===== config.mk =====
export PLATFORM = asap7
export DESIGN_NAME = lstm_cell_update
export DESIGN_NICKNAME = d
export VERILOG_FILES = /design/src/rtl/lstm_pkg.sv /design/src/rtl/lstm_cell_update_act.sv /design/src/rtl/lstm_cell_update.sv
export SDC_FILE = /design/constraint.sdc
export NUM_CORES = 1
export LEC_CHECK = 0
export BUFFER_PORTS_ARGS = -buffer_cell BUFx2_ASAP7_75t_R
export CAP_MARGIN = 0
export CORE_AREA = 1.5 1.5 22.3 22.5
export CORNER = BC
export DETAILED_ROUTE_END_ITERATION = 12
export DIE_AREA = 0 0 23.8 24
export HOLD_SLACK_MARGIN = 12.0
export PLACE_DENSITY = 0.76
export SYNTH_ARGS = -nofsm -noshare
export SYNTH_HDL_FRONTEND = slang
export SYNTH_SLANG_ARGS = --single-unit

===== constraint.sdc =====
# times in ps, capacitances in fF
create_clock -name clk -period 1840 [get_ports clk]
set_input_delay 92 -clock clk [delete_from_list [all_inputs] [get_ports clk]]
set_output_delay 92 -clock clk [all_outputs]
set_load 0.5 [all_outputs]

===== src/rtl/lstm_pkg.sv =====
// Shared definitions for the LSTM cell-update datapath: default word geometry,
// fixed-point constants, FSM state encoding and saturating arithmetic helpers.
// The helpers operate at the package word width, so a top-level instance
// using non-default widths must be paired with matching package constants.
package lstm_pkg;

  localparam int LSTM_DATA_WIDTH  = 16;
  localparam int LSTM_FRACT_WIDTH = 8;

  localparam int ONE_Q  = 1 << LSTM_FRACT_WIDTH;
  localparam int HALF_Q = ONE_Q / 2;

  localparam logic signed [LSTM_DATA_WIDTH-1:0] MAX_Q = {1'b0, {(LSTM_DATA_WIDTH-1){1'b1}}};
  localparam logic signed [LSTM_DATA_WIDTH-1:0] MIN_Q = {1'b1, {(LSTM_DATA_WIDTH-1){1'b0}}};

  // Each working state is named after the result it produces on its exit edge.
  typedef enum logic [2:0] {
    ST_IDLE = 3'd0,
    ST_ACT  = 3'd1,
    ST_FC   = 3'd2,
    ST_IG   = 3'd3,
    ST_CUPD = 3'd4,
    ST_OH   = 3'd5,
    ST_OUT  = 3'd6
  } lstm_state_e;

  typedef enum logic {
    ACT_SIGMOID = 1'b0,
    ACT_TANH    = 1'b1
  } act_sel_e;

  // Fixed-point product: full-width multiply, floor shift back to the fraction
  // position, then clamp to the representable range.
  function automatic logic signed [LSTM_DATA_WIDTH-1:0] sat_mul(
    input logic signed [LSTM_DATA_WIDTH-1:0] a,
    input logic signed [LSTM_DATA_WIDTH-1:0] b
  );
    logic signed [2*LSTM_DATA_WIDTH-1:0] prod;
    logic signed [2*LSTM_DATA_WIDTH-1:0] shifted;
    prod    = (2*LSTM_DATA_WIDTH)'(a) * (2*LSTM_DATA_WIDTH)'(b);
    shifted = prod >>> LSTM_FRACT_WIDTH;
    if (shifted > (2*LSTM_DATA_WIDTH)'(MAX_Q)) begin
      return MAX_Q;
    end else if (shifted < (2*LSTM_DATA_WIDTH)'(MIN_Q)) begin
      return MIN_Q;
    end else begin
      return shifted[LSTM_DATA_WIDTH-1:0];
    end
  endfunction

  // Sum with one guard bit, clamped back to the word range.
  function automatic logic signed [LSTM_DATA_WIDTH-1:0] sat_add(
    input logic signed [LSTM_DATA_WIDTH-1:0] a,
    input logic signed [LSTM_DATA_WIDTH-1:0] b
  );
    logic signed [LSTM_DATA_WIDTH:0] sum;
    sum = (LSTM_DATA_WIDTH+1)'(a) + (LSTM_DATA_WIDTH+1)'(b);
    if (sum > (LSTM_DATA_WIDTH+1)'(MAX_Q)) begin
      return MAX_Q;
    end else if (sum < (LSTM_DATA_WIDTH+1)'(MIN_Q)) begin
      return MIN_Q;
    end else begin
      return sum[LSTM_DATA_WIDTH-1:0];
    end
  endfunction

endpackage


===== src/rtl/lstm_cell_update_act.sv =====
// Piecewise-linear activation: hard sigmoid (x/4 + 1/2 clamped to [0,1]) or
// hard tanh (x clamped to [-1,1]), selected by sel. Purely combinational.
module lstm_hard_act
  import lstm_pkg::*;
#(
  parameter int DW = LSTM_DATA_WIDTH,
  parameter int FW = LSTM_FRACT_WIDTH
) (
  input  logic signed [DW-1:0] x,
  input  act_sel_e             sel,
  output logic signed [DW-1:0] y
);

  localparam logic signed [DW:0]   HALF_W    = (DW+1)'(1 << (FW-1));
  localparam logic signed [DW:0]   ONE_W     = (DW+1)'(1 << FW);
  localparam logic signed [DW-1:0] ONE_D     = DW'(1 << FW);
  localparam logic signed [DW-1:0] NEG_ONE_D = -ONE_D;

  logic signed [DW:0] w_quarter;
  logic signed [DW:0] w_sigSum;

  // Sigmoid pre-clamp value, kept one bit wider so the +1/2 offset cannot wrap.
  always_comb begin
    w_quarter = (DW+1)'(x) >>> 2;
    w_sigSum  = w_quarter + HALF_W;
  end

  // Clamp into the selected function's output range.
  always_comb begin
    y = x;
    if (sel == ACT_SIGMOID) begin
      if (w_sigSum[DW]) begin
        y = '0;
      end else if (w_sigSum > ONE_W) begin
        y = ONE_D;
      end else begin
        y = w_sigSum[DW-1:0];
      end
    end else begin
      if (x > ONE_D) begin
        y = ONE_D;
      end else if (x < NEG_ONE_D) begin
        y = NEG_ONE_D;
      end else begin
        y = x;
      end
    end
  end

endmodule


===== src/rtl/lstm_cell_update.sv =====
// LSTM cell-state and hidden-output update. Accepts the four gate
// pre-activations, activates them, then walks one shared saturating multiplier
// through f*c_prev, i*g and o*tanh(c) to produce c_t and h_t. The cell state is
// kept between transactions so it can be fed back on the next time step.
module lstm_cell_update
  import lstm_pkg::*;
#(
  parameter int DATA_WIDTH  = LSTM_DATA_WIDTH,
  parameter int FRACT_WIDTH = LSTM_FRACT_WIDTH
) (
  input  logic                         clk,
  input  logic                         rst,
  input  logic                         in_valid,
  output logic                         in_ready,
  input  logic                         c_clear,
  input  logic signed [DATA_WIDTH-1:0] pre_i,
  input  logic signed [DATA_WIDTH-1:0] pre_f,
  input  logic signed [DATA_WIDTH-1:0] pre_g,
  input  logic signed [DATA_WIDTH-1:0] pre_o,
  output logic                         out_valid,
  input  logic                         out_ready,
  output logic signed [DATA_WIDTH-1:0] h_out,
  output logic signed [DATA_WIDTH-1:0] c_out
);

  lstm_state_e r_state;
  logic        r_inReady;
  logic        r_outValid;

  logic signed [DATA_WIDTH-1:0] r_hOut;
  logic signed [DATA_WIDTH-1:0] r_cOut;
  logic signed [DATA_WIDTH-1:0] r_preI;
  logic signed [DATA_WIDTH-1:0] r_preF;
  logic signed [DATA_WIDTH-1:0] r_preG;
  logic signed [DATA_WIDTH-1:0] r_preO;
  logic signed [DATA_WIDTH-1:0] r_cPrev;
  logic signed [DATA_WIDTH-1:0] r_iAct;
  logic signed [DATA_WIDTH-1:0] r_fAct;
  logic signed [DATA_WIDTH-1:0] r_gAct;
  logic signed [DATA_WIDTH-1:0] r_oAct;
  logic signed [DATA_WIDTH-1:0] r_fc;
  logic signed [DATA_WIDTH-1:0] r_ig;
  logic signed [DATA_WIDTH-1:0] r_tanhC;

  logic signed [DATA_WIDTH-1:0] w_iAct;
  logic signed [DATA_WIDTH-1:0] w_fAct;
  logic signed [DATA_WIDTH-1:0] w_gAct;
  logic signed [DATA_WIDTH-1:0] w_oAct;
  logic signed [DATA_WIDTH-1:0] w_cSum;
  logic signed [DATA_WIDTH-1:0] w_tanhSum;
  logic signed [DATA_WIDTH-1:0] w_mulA;
  logic signed [DATA_WIDTH-1:0] w_mulB;
  logic signed [DATA_WIDTH-1:0] w_mulOut;

  lstm_hard_act #(.DW(DATA_WIDTH), .FW(FRACT_WIDTH)) u_actI (
    .x(r_preI), .sel(ACT_SIGMOID), .y(w_iAct)
  );

  lstm_hard_act #(.DW(DATA_WIDTH), .FW(FRACT_WIDTH)) u_actF (
    .x(r_preF), .sel(ACT_SIGMOID), .y(w_fAct)
  );

  lstm_hard_act #(.DW(DATA_WIDTH), .FW(FRACT_WIDTH)) u_actG (
    .x(r_preG), .sel(ACT_TANH), .y(w_gAct)
  );

  lstm_hard_act #(.DW(DATA_WIDTH), .FW(FRACT_WIDTH)) u_actO (
    .x(r_preO), .sel(ACT_SIGMOID), .y(w_oAct)
  );

  // tanh of the new cell state is taken from the unregistered sum so it can be
  // captured on the same edge as c_t itself.
  lstm_hard_act #(.DW(DATA_WIDTH), .FW(FRACT_WIDTH)) u_actC (
    .x(w_cSum), .sel(ACT_TANH), .y(w_tanhSum)
  );

  // New cell state from the two partial products.
  always_comb begin
    w_cSum = sat_add(r_fc, r_ig);
  end

  // Steer the shared multiplier's operands according to the current step.
  always_comb begin
    w_mulA = '0;
    w_mulB = '0;
    case (r_state)
      ST_FC: begin
        w_mulA = r_fAct;
        w_mulB = r_cPrev;
      end
      ST_IG: begin
        w_mulA = r_iAct;
        w_mulB = r_gAct;
      end
      ST_OH: begin
        w_mulA = r_oAct;
        w_mulB = r_tanhC;
      end
      default: begin
        w_mulA = '0;
        w_mulB = '0;
      end
    endcase
    w_mulOut = sat_mul(w_mulA, w_mulB);
  end

  // Sequencer: one datapath step per cycle, with handshake flags and results
  // held in registers so outputs never glitch.
  always_ff @(posedge clk or posedge rst) begin
    if (rst) begin
      r_state    <= ST_IDLE;
      r_inReady  <= 1'b1;
      r_outValid <= 1'b0;
      r_hOut     <= '0;
      r_cOut     <= '0;
      r_preI     <= '0;
      r_preF     <= '0;
      r_preG     <= '0;
      r_preO     <= '0;
      r_cPrev    <= '0;
      r_iAct     <= '0;
      r_fAct     <= '0;
      r_gAct     <= '0;
      r_oAct     <= '0;
      r_fc       <= '0;
      r_ig       <= '0;
      r_tanhC    <= '0;
    end else begin
      case (r_state)
        ST_IDLE: begin
          if (in_valid) begin
            r_preI    <= pre_i;
            r_preF    <= pre_f;
            r_preG    <= pre_g;
            r_preO    <= pre_o;
            r_cPrev   <= c_clear ? '0 : r_cOut;
            r_inReady <= 1'b0;
            r_state   <= ST_ACT;
          end
        end
        ST_ACT: begin
          r_iAct  <= w_iAct;
          r_fAct  <= w_fAct;
          r_gAct  <= w_gAct;
          r_oAct  <= w_oAct;
          r_state <= ST_FC;
        end
        ST_FC: begin
          r_fc    <= w_mulOut;
          r_state <= ST_IG;
        end
        ST_IG: begin
          r_ig    <= w_mulOut;
          r_state <= ST_CUPD;
        end
        ST_CUPD: begin
          r_cOut  <= w_cSum;
          r_tanhC <= w_tanhSum;
          r_state <= ST_OH;
        end
        ST_OH: begin
          r_hOut     <= w_mulOut;
          r_outValid <= 1'b1;
          r_state    <= ST_OUT;
        end
        ST_OUT: begin
          if (out_ready) begin
            r_outValid <= 1'b0;
            r_inReady  <= 1'b1;
            r_state    <= ST_IDLE;
          end
        end
        default: begin
          r_outValid <= 1'b0;
          r_inReady  <= 1'b1;
          r_state    <= ST_IDLE;
        end
      endcase
    end
  end

  assign in_ready  = r_inReady;
  assign out_valid = r_outValid;
  assign h_out     = r_hOut;
  assign c_out     = r_cOut;

endmodule


==> flow_summary.toml, run 1 <==
[setup_path]
cp_top_family = "simple AND/OR/NAND/NOR gates"
cp-start-kind = "flop"
crit_slowest_cell = "DFFASRHQNx1"
end_kind = "flop"
timing.rr.start = "r_state[0]"
slowest_delay_ps = 100
worstRegToRegCells = 28
timing.rr.end = "h_out[2]"
critPathKind = "reg2reg"
cp_num_buf_inv = 7
arrival_ps = 1075
critPathMaxFanout = 31
r2r_slack_ps = 825
cp_data_required_time_ps = 1900

[timing]
fin_skew_ps = 9.29
worst_slew_pin_slew_ps = 287
maxClockFrequency_ghz = 0.986
period_share_pct = 55.1
period_needed_ps = 1015
slew_violations = 0
finalSetupViolations = 0
rsz0062_at_grt = "no"
fin_setup_tns_ps = 0
fin_ws_ps = 825
hold_viol_final = 0
relSlewSlack_pct = 10.2

[detailed_routing]
m3_length_um = 2460
dr.pass1.iters = 5
ant_nets = 0
drt_iter0_drc = 445
vias_per_cell = 7.06
wl_m4_um = 471
drcViolationCount = 0
via_count = 16300
wirelength_um = 4550
wl_per_cell_um = 1.97
wl_m2_um = 1540

[hold_path]
hp-class = "in2reg"
min_to = "r_preI[13]"
hold_depth = 2
min_from = "pre_i[13]"

[placed_design]
dpl_cell_area_um2 = 259
gp_congestion = 0.569
dp_slack_ps = 837
portBuffers = 96
post-place-cells = 2275
dpl.hpwl_um = 3650

[clock_tree]
cts_resized = 0
path_clk_slew_ps = 18
cts-buffers-inserted = 17
root_buffer = "BUFx4"
cts_sinks = 189
ctsLongestPathBuffers = 2
cts_max_level = 4
insertion_delay_ps = 71
cts_tree = "built"
cts_setup_buffers = 0
postCtsHoldBufs = 0

[finish]
fin_nets = 2376
postLayoutCellArea_um2 = 266
layout-drive-gt1-share_pct = 30.2
mostFrequentLayoutCell = "INVx1"
diodes = 0
mostFrequentLayoutCells = "INVx1, DFFASRHQNx1, TIEHIx1"
fin_cells = 2307
syn2layout_area_growth_pct = 9.92

[job]
drv_cap = 0

[die]
fp.dieW_um = 23.8
initial_core_util_pct = 56.1
die-area_um2 = 571
io_pins = 103
rows = 77
design.core.area_um2 = 431
die_h_um = 24

[logic_synthesis]
synth-async-reset-ratio_pct = 100
ys_ff_latch = 189
syn_area_um2 = 242
ys_types = 47
synth_flop_cell = "DFFASRHQNx1"
ys_warn_count = 1
netlist_instances = 1844
ys_seq_area_share_pct = 29.6
avgSynthCellArea_um2 = 0.131

[global_route]
grt_start_max_net_pins = 109
grt_overflow = 0
grt_pass1_wl_um = 7520
grt_pass1_vias = 15600
grtUsageTotal_pct = 9.84

[run_status]
status = "finished, final reports clean"
==> area by class of cell <==
cell class	count	area [µm²]
Tap cell	154	4.49
Inverter	362	15.9
Timing Repair Buffer	99	7.38
Fill cell	2281	165
Clock buffer	18	3.60
Clock inverter	14	3.47
Sequential cell	189	71.6
Tie cell	262	11.5
Multi-Input combinational cell	1209	148
==> cell families after synthesis <==
group	Yosys count	synth area share, %
other	2	0.0362
adders and majority gates	205	16.1
AOI/OAI and AO/OA	348	17.3
xor gates and xnor gates	107	7.11
DFF	189	29.6
and+or+nand+nor	549	20.6
buffers and inverters	444	9.21
==> per-layer routing <==
metal  track usage, %  up-vias  part of all wire (%)
M1                  -     5886                     -
M2               22.5     9342                    34
M3               21.2      966                    54
M4               2.42       99                    10
M5               1.80        0                   1.8
M6                  0        0                     0
M7                  0        -                     0
==> synth_stat cells (45+ instances only) <==
master | number | area [µm²]
FAx1 | 167 | 34.1
OA21x2 | 117 | 11.9
XNOR2x2 | 65 | 10.4
BUFx2 | 71 | 5.18
AND3x1 | 45 | 3.94
NOR2x1 | 81 | 7.09
OAI22x1 | 58 | 8.46
OR3x1 | 66 | 5.77
AND2x2 | 137 | 12.0
DFFASRHQNx1 | 189 | 71.6
INVx1 | 360 | 15.7
NAND2x1 | 99 | 8.66
==> registers in the layout, summed over array words and instances, names as in the netlist, 14 cells and up <==
register  flops
r_fc         16
r_preO       14
r_preG       16
r_cPrev      16
r_preI       14
c_out        15
r_preF       14
r_ig         16
h_out        16
==> metrics by stage <==
| stage | utilization [%] | hold slack, ps |
|---|---|---|
| 2_1_floorplan | - | 36.5 |
| 3_3_place_gp | 60.1 | 37.5 |
| 3_5_place_dp | 60.1 | 37.9 |
| 4_1_cts | 61.7 | 28.8 |
| 5_1_grt | 61.7 | 27.8 |
| 6_report | 61.7 | 31.8 |
==> worst max path at each step <==
stage | startpoint | end | slack (ps) | cells after the start
detailed placement | r_state[0] | h_out[2] | 837 | 28
global placement | r_state[0] | h_out[2] | 849 | 28
floorplan | r_state[1] | r_fc[13] | 989 | 35
global route | r_state[0] | h_out[2] | 783 | 28
CTS | r_state[0] | h_out[2] | 835 | 28
finish | r_state[0] | h_out[2] | 825 | 28
Power of run 1 is not shown: default switching activity piles up to over one toggle a cycle in this logic, so the estimate is an artifact.
==> run 2, diff against run 1 <==
==> constraint.sdc (replaced) <==
# times in ps, capacitances in fF
create_clock -name clk -period 1060 [get_ports clk]
set_input_delay 53 -clock clk [delete_from_list [all_inputs] [get_ports clk]]
set_output_delay 53 -clock clk [all_outputs]
set_load 0.5 [all_outputs]
==> run 2 against run 1 <==
  * The flow now finishes with violations (max-slew violations)
  * Die area unchanged
  * Sequential share of layout area decreased by 0.79 points
  * Register-to-register slack got worse by 670 ps
  * First-iteration DRC count decreased by 3.6%
  * Critical path depth decreased by 1
  * Wire length increased by 1.9%
  * Final cell count increased by 5.0%
  * Core utilization increased by 1.9 points
  * Final area increased by 3.0%
  * Fmax increased by 12%
  * Non-clock buffer count increased by 116
  * Critical endpoint is now r_ig[2]
==> flow_summary.toml, run 2 (same netlist as run 1, synthesis figures left out) <==
[finish]
mostFrequentLayoutCells = "INVx1, BUFx2, DFFASRHQNx1, TIEHIx1, FAx1"
mostFrequentLayoutCell = "INVx1"
syn2layout_area_growth_pct = 13.2
postLayoutCellArea_um2 = 274
layout-drive-gt1-share_pct = 33.8
fin_nets = 2492
diodes = 0
n_fill_cell = 2121

[clock_tree]
root_buffer = "BUFx4"
cts_sinks = 189
path_clk_slew_ps = 20
cts_max_level = 4
cts_setup_buffers = 0
ctsLongestPathBuffers = 2
cts_resized = 0
cts-buffers-inserted = 17
postCtsHoldBufs = 111
insertion_delay_ps = 74
cts_tree = "built"

[timing]
slew_violations = 37
fin_skew_ps = 10.8
period_needed_ps = 905
worst_slew_pin_slew_ps = 344
relSlewSlack_pct = -7.35
rsz0062_at_grt = "no"
period_share_pct = 85.3
fin_ws_ps = 155
fin_setup_tns_ps = 0
finalSetupViolations = 0
hold_viol_final = 0
holdWs_ps = 17.6
maxClockFrequency_ghz = 1.11

[setup_path]
critPathKind = "reg2reg"
timing.rr.end = "r_ig[2]"
cp_data_required_time_ps = 1124
arrival_ps = 968
r2r_slack_ps = 155
critPathMaxFanout = 31
slowest_delay_ps = 87
crit_slowest_cell = "FAx1"
timing.rr.start = "r_state[0]"
end_kind = "flop"
cp-start-kind = "flop"
worstRegToRegCells = 27
critPathLaunch = "r_state[0]"

[hold_path]
hold_depth = 4
hp-class = "in2reg"
min_from = "pre_g[13]"
min_to = "r_preG[13]"

[job]
drv_cap = 0

[placed_design]
portBuffers = 96
dpl_cell_area_um2 = 259
dpl.hpwl_um = 3640
gp_congestion = 0.572
dp_slack_ps = 169

[global_route]
grt_start_max_net_pins = 125
grtUsageTotal_pct = 10.0
grt_pass1_wl_um = 7680
grt_pass1_vias = 16100
grt_overflow = 0

[die]
rows = 77
die-area_um2 = 571
io_pins = 103
design.core.area_um2 = 431
die_h_um = 24
initial_core_util_pct = 56.1
fp.dieW_um = 23.8

[detailed_routing]
ant_nets = 0
drt_iter0_drc = 429
wl_per_cell_um = 1.91
wirelength_um = 4640
via_count = 16900
vias_per_cell = 6.99
drcViolationCount = 0
dr.pass1.iters = 4

[run_status]
status = "complete, but fails checks"
violations = "max-slew violations"
## run 2: changes by cell type in the layout (fill, tap and decap cells not counted), sizes merged
cell     before  now
BUF         117  232
CKINVDC       9    8
INV         367  369
## run 2: metrics by stage
step | util, % | std cells
after floorplan | - | 2104
after global placement | 60.1 | 2278
after detailed placement | 60.1 | 2278
after CTS | 63.5 | 2421
after global routing | 63.6 | 2423
final | 63.6 | 2423
## run 2: final cells by class
type                    count  area (µm²)  area share [%]
repair buffers            215        15.8            5.77
clock inverters            15        3.31            1.21
multi-input cells        1209         148            54.0
well taps                 154        4.49            1.64
flip-flops and latches    189        71.6            26.1
clock buffers              17        3.37            1.23
inverters                 362        15.9            5.81
tie cells                 262        11.5            4.18
## run 2: critical path: cells and delay by family (launching register included)
kind                     cells  cell delay (ps)
adder cells (fa/ha/maj)      5              202
XOR/XNOR                     1               39
AND/OR/NAND/NOR              6              188
AO/OA/AOI/OAI                8              242
flip-flops                   1               40
buffers and inverters        7              157
## run 2: layer usage
layer  vias to the layer above  track usage [%]  wire length [µm]
M1                        6121                -                 -
M2                        9670             22.5              1540
M3                        1040             22.1              2530
M4                         108             2.38               474
M5                           2             1.59                90
M6                           0                0                 0
M7                           -                0                 0
## run 2: how the worst max path moves through the flow
| stage | slack [ps] | cells after the start | to |
|---|---|---|---|
| floorplan | 209 | 35 | r_fc[13] |
| global placement | 175 | 26 | h_out[2] |
| detailed placement | 169 | 26 | r_ig[13] |
| CTS | 158 | 28 | r_ig[6] |
| global route | 129 | 26 | r_ig[2] |
| finish | 155 | 27 | r_ig[2] |
Power of run 2 is left out for the same reason.
==> run 3, diff against run 2 <==
--- a/config.mk
+++ b/config.mk
@@ -12,6 +12,7 @@
 export DETAILED_ROUTE_END_ITERATION = 12
 export DIE_AREA = 0 0 23.8 24
 export HOLD_SLACK_MARGIN = 12.0
+export MAX_ROUTING_LAYER = M5
 export PLACE_DENSITY = 0.76
 export SYNTH_ARGS = -nofsm -noshare
 export SYNTH_HDL_FRONTEND = slang
==> run 3 against run 2 <==
  * The run now ends clean
  * First-iteration DRC count grew 14%
  * Worst hold slack worse by 0.14 ps
  * Core utilization up 0.081 points
  * Clock-buffer cell count is 1 higher
==> flow_summary.toml, run 3 (same netlist as run 1, synthesis figures left out) <==
[run_status]
status = "finished, final reports clean"

[detailed_routing]
wirelength_um = 4620
drcViolationCount = 0
ant_nets = 0
dr.pass1.iters = 4
vias_per_cell = 6.91
m3_length_um = 2500
wl_m2_um = 1620
wl_m4_um = 412
drt_iter0_drc = 488
via_count = 16700
wl_per_cell_um = 1.91

[setup_path]
critPathMostFrequentCell = "INVx1"
cp.depth = 28
end_kind = "flop"
critPathLaunch = "r_state[2]"
critPathMaxFanout = 31
timing.rr.end = "h_out[2]"
critPathKind = "reg2reg"
cp_data_required_time_ps = 1124
cp-start-kind = "flop"
crit_slowest_cell = "DFFASRHQNx1"
crit_end = "h_out[2]"
slowest_delay_ps = 76
cp_top_family = "simple AND/OR/NAND/NOR gates"
worstRegToRegCells = 28
r2r_slack_ps = 109
timing.rr.start = "r_state[2]"
arrival_ps = 1015
cp_num_buf_inv = 7

[timing]
period_needed_ps = 951
worst_slew_pin_slew_ps = 245
hold_viol_final = 0
maxClockFrequency_ghz = 1.05
period_share_pct = 89.7
finalSetupViolations = 0
fin_skew_ps = 8.95
relSlewSlack_pct = 23.4
slew_violations = 0
fin_setup_tns_ps = 0
rsz0062_at_grt = "no"

[clock_tree]
cts_resized = 0
insertion_delay_ps = 73
cts-buffers-inserted = 17
cts_tree = "built"
ctsLongestPathBuffers = 2
root_buffer = "BUFx4"
cts_sinks = 189
path_clk_slew_ps = 16
cts_max_level = 4

[die]
die-area_um2 = 571
fp.dieW_um = 23.8
initial_core_util_pct = 56.1
die_h_um = 24
io_pins = 103
rows = 77
design.core.area_um2 = 431

[global_route]
m2_usage_pct = 22.6
grt_overflow = 0
grt_pass1_wl_um = 7580
grtUsagem4_pct = 2.34
grtUsageTotal_pct = 12.9
m3_usage_pct = 21.4
grt-busiest-layer = "M2"
grt_start_max_net_pins = 125
grt_pass1_vias = 15800

[finish]
syn2layout_area_growth_pct = 13.4
postLayoutCellArea_um2 = 274
mostFrequentLayoutCell = "INVx1"
diodes = 0
layout-drive-gt1-share_pct = 33.7
mostFrequentLayoutCells = "INVx1, BUFx2, DFFASRHQNx1, TIEHIx1, FAx1"
fin_nets = 2490

[hold_path]
min_from = "c_clear"
hp-class = "in2reg"

[placed_design]
portBuffers = 96
dpl.hpwl_um = 3620
dpl_cell_area_um2 = 259
gp_congestion = 0.623

[job]
drv_cap = 0
[run 3: cell count changes in the layout (fill, tap and decap cells not counted), sizes merged]
cell     change
CKINVDC      +1
INV          -2
BUF          -1
[run 3: layer usage]
layer	share of wire, %	vias to the layer above
M1	-	6114
M2	35	9651
M3	54	869
M4	8.9	87
M5	1.9	0
M6	0	0
M7	0	-
[run 3: what timing repair did]
item                                    4_1_cts  5_1_grt
hold buffers                                110        2
endpoints found under the hold margin        70        3
endpoints found under the setup margin        0        0
setup buffers                                 0        0
[run 3: worst min-delay path: stages]
cell	delay (ps)
BUFx2	24
OR3x1	18
OAI21x1	5
[run 3: how the worst min path moves through the flow]
stage,endpoint,cells past startpoint
6_report,r_cPrev[15],3
5_1_grt,r_cPrev[13],3
4_1_cts,in_ready,4
3_5_place_dp,r_cPrev[7],1
3_3_place_gp,r_cPrev[4],1
2_1_floorplan,r_cPrev[0],1
[run 3: cell type report]
cell class | instances | area (µm²)
multi-input cells | 1209 | 148
flip-flops and latches | 189 | 71.6
well taps | 154 | 4.49
fillers | 2161 | 157
clock buffers | 18 | 3.60
inverters | 362 | 15.9
repair buffers | 213 | 15.7
tie cells | 262 | 11.5
clock inverters | 14 | 3.59
[run 3: stage by stage]
stage | utilization, % | instances | hold WS (ps) | worst slack, ps
global placement | 60.1 | 2277 | 37.5 | 131
finish | 63.6 | 2421 | 17.4 | 109
detailed placement | 60.1 | 2277 | 37.8 | 120
CTS | 63.6 | 2419 | 13.5 | 118
global route | 63.6 | 2421 | 15.0 | 70.0
floorplan | - | 2104 | 36.5 | 209
Power of run 3 is left out for the same reason.
